`src/rtl/fifo_rd_stream.sv`:
```
// rtl/fifo_rd_stream.sv - FIFO read-port drain engine with skid buffer and valid/ready output
//
// Pops the FIFO whenever the skid buffer has room for every word already
// committed to it (stored words plus the one still in flight). The engine
// captures read data one cycle after the pop and presents the buffered words
// downstream as a valid/ready stream.
//
// Ports:
//   rd_clk         read-domain clock, all state on its rising edge
//   rd_rst         asynchronous active-high reset
//   fifo_empty     FIFO empty flag
//   fifo_rd_ready  pop request, one word popped per cycle high
//   fifo_rd_valid  FIFO read data valid, one cycle after a pop
//   fifo_rd_data   FIFO read data
//   out_valid      downstream data valid
//   out_ready      downstream accept
//   out_data       downstream data (buffer head)
//   buf_count      words held in the skid buffer
//   err_unexp      sticky: read data arrived with no pop outstanding
`timescale 1ns/1ps
module fifo_rd_stream #(
    parameter int DATA_WIDTH = 8,
    parameter int BUF_DEPTH  = 4,
    parameter int CNT_WIDTH  = 3
) (
    input  logic                  rd_clk,
    input  logic                  rd_rst,
    input  logic                  fifo_empty,
    output logic                  fifo_rd_ready,
    input  logic                  fifo_rd_valid,
    input  logic [DATA_WIDTH-1:0] fifo_rd_data,
    output logic                  out_valid,
    input  logic                  out_ready,
    output logic [DATA_WIDTH-1:0] out_data,
    output logic [CNT_WIDTH-1:0]  buf_count,
    output logic                  err_unexp
);

    localparam int PTR_WIDTH = $clog2(BUF_DEPTH);
    localparam logic [CNT_WIDTH:0] DEPTH_C = (CNT_WIDTH+1)'(BUF_DEPTH);

    logic [DATA_WIDTH-1:0] buf_mem [BUF_DEPTH];
    logic [PTR_WIDTH-1:0]  head;
    logic [PTR_WIDTH-1:0]  tail;
    logic [CNT_WIDTH-1:0]  cnt;
    logic                  in_flight;
    logic                  err_q;

    logic                  fill;
    logic                  drain;
    logic                  unexp;
    logic [CNT_WIDTH:0]    committed;

    // Space check counts the in-flight word so a returning word always has
    // a free entry; the decision uses registered state only, never out_ready.
    assign committed     = {1'b0, cnt} + {{CNT_WIDTH{1'b0}}, in_flight};
    assign fifo_rd_ready = !rd_rst && !fifo_empty && (committed < DEPTH_C);

    assign fill  = fifo_rd_valid && in_flight;
    assign unexp = fifo_rd_valid && !in_flight;

    assign out_valid = (cnt != '0);
    assign drain     = out_valid && out_ready;

    // Gated so the output reads zero while empty (including straight out of
    // reset) without having to clear the storage array.
    assign out_data  = out_valid ? buf_mem[head] : '0;
    assign buf_count = cnt;
    assign err_unexp = err_q;

    always_ff @(posedge rd_clk or posedge rd_rst) begin
        if (rd_rst) begin
            head      <= '0;
            tail      <= '0;
            cnt       <= '0;
            in_flight <= 1'b0;
            err_q     <= 1'b0;
        end else begin
            in_flight <= fifo_rd_ready;

            if (fill) begin
                tail <= tail + PTR_WIDTH'(1);
            end
            if (drain) begin
                head <= head + PTR_WIDTH'(1);
            end

            if (fill && !drain) begin
                cnt <= cnt + CNT_WIDTH'(1);
            end else if (drain && !fill) begin
                cnt <= cnt - CNT_WIDTH'(1);
            end

            // A return with nothing outstanding (e.g. a pop cut off by reset)
            // is dropped and remembered until the next reset.
            if (unexp) begin
                err_q <= 1'b1;
            end
        end
    end

    // Storage has no reset; only entries between head and tail are ever read.
    always_ff @(posedge rd_clk) begin
        if (fill) begin
            buf_mem[tail] <= fifo_rd_data;
        end
    end

endmodule

```
`config.mk`:
```
export PLATFORM = ihp-sg13g2
export DESIGN_NAME = fifo_rd_stream
export DESIGN_NICKNAME = d
export VERILOG_FILES = /design/src/rtl/fifo_rd_stream.sv
export SDC_FILE = /design/constraint.sdc
export NUM_CORES = 1
export LEC_CHECK = 0
export ABC_CLOCK_PERIOD_IN_PS = 1100
export BUFFER_PORTS_ARGS = -buffer_cell sg13g2_buf_2
export CAP_MARGIN = 20
export CORE_MARGIN = 20
export CORE_UTILIZATION = 51
export CTS_CLUSTER_SIZE = 7
export DETAILED_ROUTE_END_ITERATION = 7
export PLACE_DENSITY = 0.77
export SLEW_MARGIN = 20
export SYNTH_ARGS = -nofsm -noshare
export SYNTH_HDL_FRONTEND = slang
export SYNTH_SLANG_ARGS = --single-unit
```
`constraint.sdc`:
```
create_clock -name rd_clk -period 1.1 [get_ports rd_clk]
set_clock_uncertainty 0.2 [all_clocks]
set_input_delay 0.165 -clock rd_clk [delete_from_list [all_inputs] [get_ports rd_clk]]
set_output_delay 0.165 -clock rd_clk [all_outputs]
set_load 0.02 [all_outputs]
```
==> results of run 1 <==
layer usage:
metal   up-vias  share of wire (%)  GRT usage (%)
Metal5        -                  0              0
Metal2      577                 60           15.7
Metal3       15                 39           8.54
Metal4        0               0.64              0
Metal1      669                  -              -
final cells by class:
cell class | instances | area (um2) | share of cell area [%]
Timing Repair Buffer | 59 | 762 | 16.9
Inverter | 3 | 16.3 | 0.361
Tie cell | 32 | 232 | 5.14
Clock inverter | 7 | 38.1 | 0.843
Multi-Input combinational cell | 78 | 1320 | 29.3
Sequential cell | 41 | 2010 | 44.6
Clock buffer | 9 | 131 | 2.89
flip-flops by register name (all words and copies together), names as in the netlist:
signal     cells
buf_count      3
buf_mem       32
err_unexp      1
head           2
in_flight      1
tail           2
timing repair:
action / CTS / global route
endpoints found under the hold margin: 35 / 1
pin swaps: 0 / 3
gates cloned: 0 / 0
setup buffers: 0 / 4
resized for setup: 4 / 11
setup endpoints to repair: 10 / 20
power groups by stage:
stage / Combinational, mW / Sequential (mW) / Clock, mW
final: 2.12 / 3.22 / 0.669
after detailed placement: 1.85 / 3.24 / 0
after CTS: 1.92 / 3.22 / 0.684
after global placement: 1.79 / 3.21 / 0
after global routing: 2.26 / 3.27 / 0.745
after floorplan: 1.30 / 3.18 / 0
through the flow:
stage	setup WS, ns	instance area [um2]	instances	TNS, ns	hold WS [ns]
after floorplan	0.00455	3640	159	0	0.0532
after global placement	0.0360	4050	199	0	0.0723
after detailed placement	0.0104	4050	199	0	0.0769
after CTS	-0.212	4400	225	-1.77	-0.138
after global routing	-0.255	4520	229	-2.18	-0.151
final	-0.212	4520	229	-1.66	-0.135
worst min path at each step:
| stage | startpoint | end | slack (ns) | cells past startpoint |
|---|---|---|---|---|
| floorplan | fifo_empty | in_flight$_DFF_PP0_ | 0.05 | 1 |
| global placement | err_unexp$_DFFE_PP0P_ | err_unexp$_DFFE_PP0P_ | 0.07 | 1 |
| detailed placement | err_unexp$_DFFE_PP0P_ | err_unexp$_DFFE_PP0P_ | 0.08 | 1 |
| CTS | fifo_empty | in_flight$_DFF_PP0_ | -0.14 | 2 |
| global route | fifo_empty | in_flight$_DFF_PP0_ | -0.15 | 2 |
| finish | fifo_empty | in_flight$_DFF_PP0_ | -0.13 | 2 |
synthesized netlist by cell type (all sizes together):
master,count,area share (%)
a21oi,2,0.54
a21o,1,0.37
and3,1,0.37
nand3b,1,0.37
nor3,3,1.2
mux4,8,9.0
xnor2,6,2.6
nand3,2,0.54
mux2,32,17
or3,1,0.37
or2,1,0.27
nor2b,2,0.54
and4,1,0.43
and2,10,2.7
inv,3,0.48
buf,5,1.4
nor4,1,0.32
dfrbpq,41,59
a221oi,2,0.86
nand2,2,0.54
nor2,2,0.54
tiehi,1,0.21
cell families after synthesis:
group | share of synthesized area [%]
other | 0.214
buffers and inverters | 1.93
AO/OA/AOI/OAI | 1.77
AND/OR/NAND/NOR | 8.19
multiplexers | 26.1
XOR/XNOR | 2.57
flip-flops | 59.2
==> out/qor.yml, run 1 <==
route:
  wl_metal2_um: 3580
  drcViolationCount: 0
  dr_wl_metal3_um: 2350
  dr_total_vias: 1261
  postRouteAntennaNets: 0
  routed_via_density: 5.51
  drt-initial-drc-count: 47
  avgRoutedWirePerCell_um: 26.0
  drt-total-wl_um: 5960
  first_pass_iters: 4
  wl_metal4_um: 38
synth:
  syn_avg_cell_area_um2: 26.5
  synthesis.area_um2: 3390
  ys_seq_elements: 41
  synthCells: 128
  ys_seq_area_share_pct: 59.2
  yosys.cell_types.count: 27
  yosysWarnings: 1
floorplan:
  fp-row-count: 20
  tapCellCount: 0
  pin_count: 27
  die_area_um2: 14800
  start_util_pct: 55.3
  die_w_um: 122
  die_h_um: 122
  core-area_um2: 6130
setup_path:
  cp-startpoint: "head[0]$_DFFE_PP0P_"
  max_stage_delay_ns: 0.23
  cp-start-kind: "flop"
  crit_arrival_ns: 0.95
  cp-end-kind: "output pin"
  reg2reg_depth: 4
  critical_path_class: "reg2out"
  crit_fanout: 6
  critPathBufInv: 2
  reg2reg_slack_ns: 0.05
  cp_num_cells: 4
  cp_cell_sequence: "buf_8 > mux4_1 > and2_1 > buf_2"
  path_delay_family: "multiplexers"
  cp.required_ns: 0.73
  rr_endpoint: "buf_mem[3][1]$_DFFE_PP_"
  r2r_start: "tail[0]$_DFFE_PP0P_"
  cp-endpoint: "out_data[2]"
  cp_slowest_cell: "mux4_1"
clock_tree:
  clockBufferDepth: 2
  cts_sinks: 41
  clock_latency_ns: 0.23
  htree_levels: 3
  cts_buffers: 9
  cts-root-buf: "buf_4"
  clk_pin_slew_ns: 0.05
  cts_tree: "done"
  hold_buffers: 10
final_layout:
  layout_commonest_cell: "dfrbpq_1"
  layout_common_cells: "dfrbpq_1, mux2_1, tiehi, buf_2"
  antennaDiodeCount: 0
  area_growth_syn_to_layout_pct: 33.2
  fin_nets: 237
  drive_above_1_share_pct: 25.3
  finish.utilization_pct: 73.7
  n_fill_cell: 250
worst_hold_path:
  hold_class: "in2reg"
sta:
  slew_headroom_pct: 94.7
  worst_slew_pin_slew_ns: 0.133
  setup_slack_ns: -0.212
  hold_violations: 1
  drv_fanout: 0
  setup_viol: 10
  period_share_pct: 119
  fin_hold_ws_ns: -0.135
  finalMaxSlewViolations: 0
  max_freq_mhz: 762
  timing.final.crit_period_ns: 1.31
  rsz0062_at_grt: "true"
grt:
  grt_pass1_vias: 1359
  grt_usage_pct: 5.84
  grt_max_degree: 9
  antenna_found_initial: 0
  gr-total-overflow: 0
  grt_pass1_wl_um: 9060
pwr:
  p_sw_share_pct: 23.4
  combPwrFrac_pct: 35.3
  p_int_mw: 4.60
  power.density_nw_per_um2: 1330
  p_clk_share_pct: 11.1
  p_sw_mw: 1.41
  power_mw: 6.01
  p_leak_nw: 137
  ir_worst_vdd_uv: 7950
  seqPwrFrac_pct: 53.6
job:
  drv_cap: 0
placement:
  gp_congestion: 0.481
  dp_hpwl_um: 4390
  io_buffers: 26
status:
  outcome: "complete, but fails checks"
  violations: "negative hold slack, negative setup slack"
(Power assumes the default switching activity.)
==> inputs of run 2 (changes only) <==
Settings changed: CORE_UTILIZATION 51 to 45, PLACE_DENSITY 0.77 to 0.69.
==> out/qor.yml, run 2 (synthesis results as in run 1) <==
placement:
  gp_congestion: 0.500  # +4.0%
  dp_cells: 198  # -0.50%
  dpl_cell_area_um2: 4060  # +0.31%
  dp_hpwl_um: 4210  # -4.2%
  io_buffers: 26  # unchanged
setup_path:
  cp-end-kind: "output pin"
  crit_fanout: 5  # -1
  crit_arrival_ns: 0.93  # -0.02 ns
  critical_path_class: "reg2out"
  cp-start-kind: "flop"
  cp.required_ns: 0.73  # about the same
sta:
  period_share_pct: 117  # -1.8 points
  setup_slack_ns: -0.192  # +0.0193 ns
  finalMaxSlewViolations: 0  # unchanged
  hold_violations: 1  # unchanged
  timing.final.crit_period_ns: 1.29  # -0.0193 ns
  worst_slew_pin_slew_ns: 0.180  # +0.0468 ns
  fin_tns_setup_ns: -1.71  # -0.0463 ns
  drv_fanout: 0  # unchanged
  rsz0062_at_grt: "true"
  max_freq_mhz: 774  # +1.5%
  slew_headroom_pct: 92.8  # -1.9 points
  fin_hold_ws_ns: -0.141  # -0.00601 ns
  setup_viol: 10  # unchanged
floorplan:
  die_area_um2: 16100  # +8.9%
  core-area_um2: 7190  # +17%
  die_w_um: 127  # +4.3%
  pin_count: 27  # unchanged
  die_h_um: 127  # +4.3%
  tapCellCount: 0  # unchanged
  fp-row-count: 22  # +10%
  start_util_pct: 47.2  # -8.1 points
grt:
  grt_usage_pct: 5.16  # -0.68 points
  gr-total-overflow: 0  # unchanged
  antenna_found_initial: 0  # unchanged
  grt_pass1_wl_um: 8700  # -4.0%
  grt_pass1_vias: 1342  # -1.3%
  grt_max_degree: 9  # unchanged
route:
  drt-initial-drc-count: 72  # +53%
  routed_via_density: 5.27  # -4.3%
  first_pass_iters: 4  # unchanged
  avgRoutedWirePerCell_um: 24.8  # -4.6%
  drcViolationCount: 0  # unchanged
  dr_total_vias: 1202  # -4.7%
  drt-total-wl_um: 5660  # -5.1%
  postRouteAntennaNets: 0  # unchanged
clock_tree:
  hold_buffers: 10  # unchanged
  cts_buffers: 9  # unchanged
  clockBufferDepth: 2  # unchanged
  cts-root-buf: "buf_4"
  cts_tree: "done"
  htree_levels: 3  # unchanged
  clk_pin_slew_ns: 0.04  # about the same
  cts_sinks: 41  # unchanged
  clock_latency_ns: 0.23  # about the same
final_layout:
  n_fill_cell: 349  # +40%
  layout_common_cells: "dfrbpq_1, mux2_1, tiehi, buf_2, buf_8"
  fin_nets: 236  # -0.42%
  largest_reg_flops: 32  # unchanged
  area_growth_syn_to_layout_pct: 34.1
  regMostFlops: "buf_mem"
  design_area_um2: 4550  # +0.64%
  multi_input_area_um2: 1320  # unchanged
  final_cell_count_no_fill: 228  # -0.44%
  layout_commonest_cell: "dfrbpq_1"
  antennaDiodeCount: 0  # unchanged
  drive_above_1_share_pct: 25.0  # -0.33 points
  register_area_um2: 2010  # unchanged
pwr:
  power_mw: 6.15  # +2.2%
  ir_worst_vdd_uv: 7070  # -11%
  power.density_nw_per_um2: 1350  # +1.6%
  p_leak_nw: 199  # +46%
status:
  outcome: "complete, but fails checks"
  violations: "negative hold slack, negative setup slack"
worst_hold_path:
  hold_class: "in2reg"
job:
  drv_cap: 0  # unchanged
-- run 2: cell count changes in the layout (fill, tap and decap cells not counted) --
cell and delta:
buf_2 -3, buf_8 +3, buf_4 -1
-- run 2: worst paths after layout --
check / from / to / slack [ns] / cells past startpoint
worst min register to register: err_unexp$_DFFE_PP0P_ / err_unexp$_DFFE_PP0P_ / 0.09 / 1
worst max-delay path: head[0]$_DFFE_PP0P_ / out_data[3] / -0.19 / 4
worst max register to register: in_flight$_DFF_PP0_ / buf_mem[0][0]$_DFFE_PP_ / 0.05 / 4
max in group asynchronous: rd_rst / head[0]$_DFFE_PP0P_ / 0.47 / 3
worst min-delay path: fifo_empty / in_flight$_DFF_PP0_ / -0.14 / 2
min in group asynchronous: rd_rst / in_flight$_DFF_PP0_ / 0.10 / 2
-- run 2: timing repair --
action	in CTS	in global routing
setup endpoints to repair	10	42
hold endpoints to repair	37	1
gates resized for setup	11	5
pin swaps	5	4
setup buffers	2	2
-- run 2: area by class of cell --
cell class | instances | share of cell area, %
clock buffers | 9 | 2.87
clock inverters | 7 | 0.838
inverters | 3 | 0.359
multi-input cells | 78 | 29.1
flip-flops and latches | 41 | 44.3
tie cells | 32 | 5.11
repair buffers | 58 | 17.4
-- run 2: report_power, final --
group	total, mW	switching [mW]	internal [mW]
clock network	0.675	0.355	0.320
registers	3.21	0.240	2.97
logic	2.27	0.816	1.45
-- run 2: layer usage --
| layer | track usage, % | part of all wire [%] | wire length (um) |
|---|---|---|---|
| Metal2 | 13.7 | 57 | 3220 |
| Metal4 | 0 | 1.3 | 74 |
| Metal5 | 0 | 0 | 0 |
| Metal3 | 7.74 | 42 | 2360 |
-- run 2: stage by stage --
step | utilization, % | setup slack, ns
after detailed placement | 56.5 | 0.0152
after global routing | 63.3 | -0.256
after CTS | 62.6 | -0.212
final | 63.3 | -0.192
after floorplan | - | 0.00455
after global placement | 56.5 | 0.0345
-- run 2: worst max-delay path: stages (launching register included) --
cell	delay, ns
dfrbpq_2	0.21
buf_8	0.10
mux4_1	0.23
and2_1	0.09
buf_8	0.08
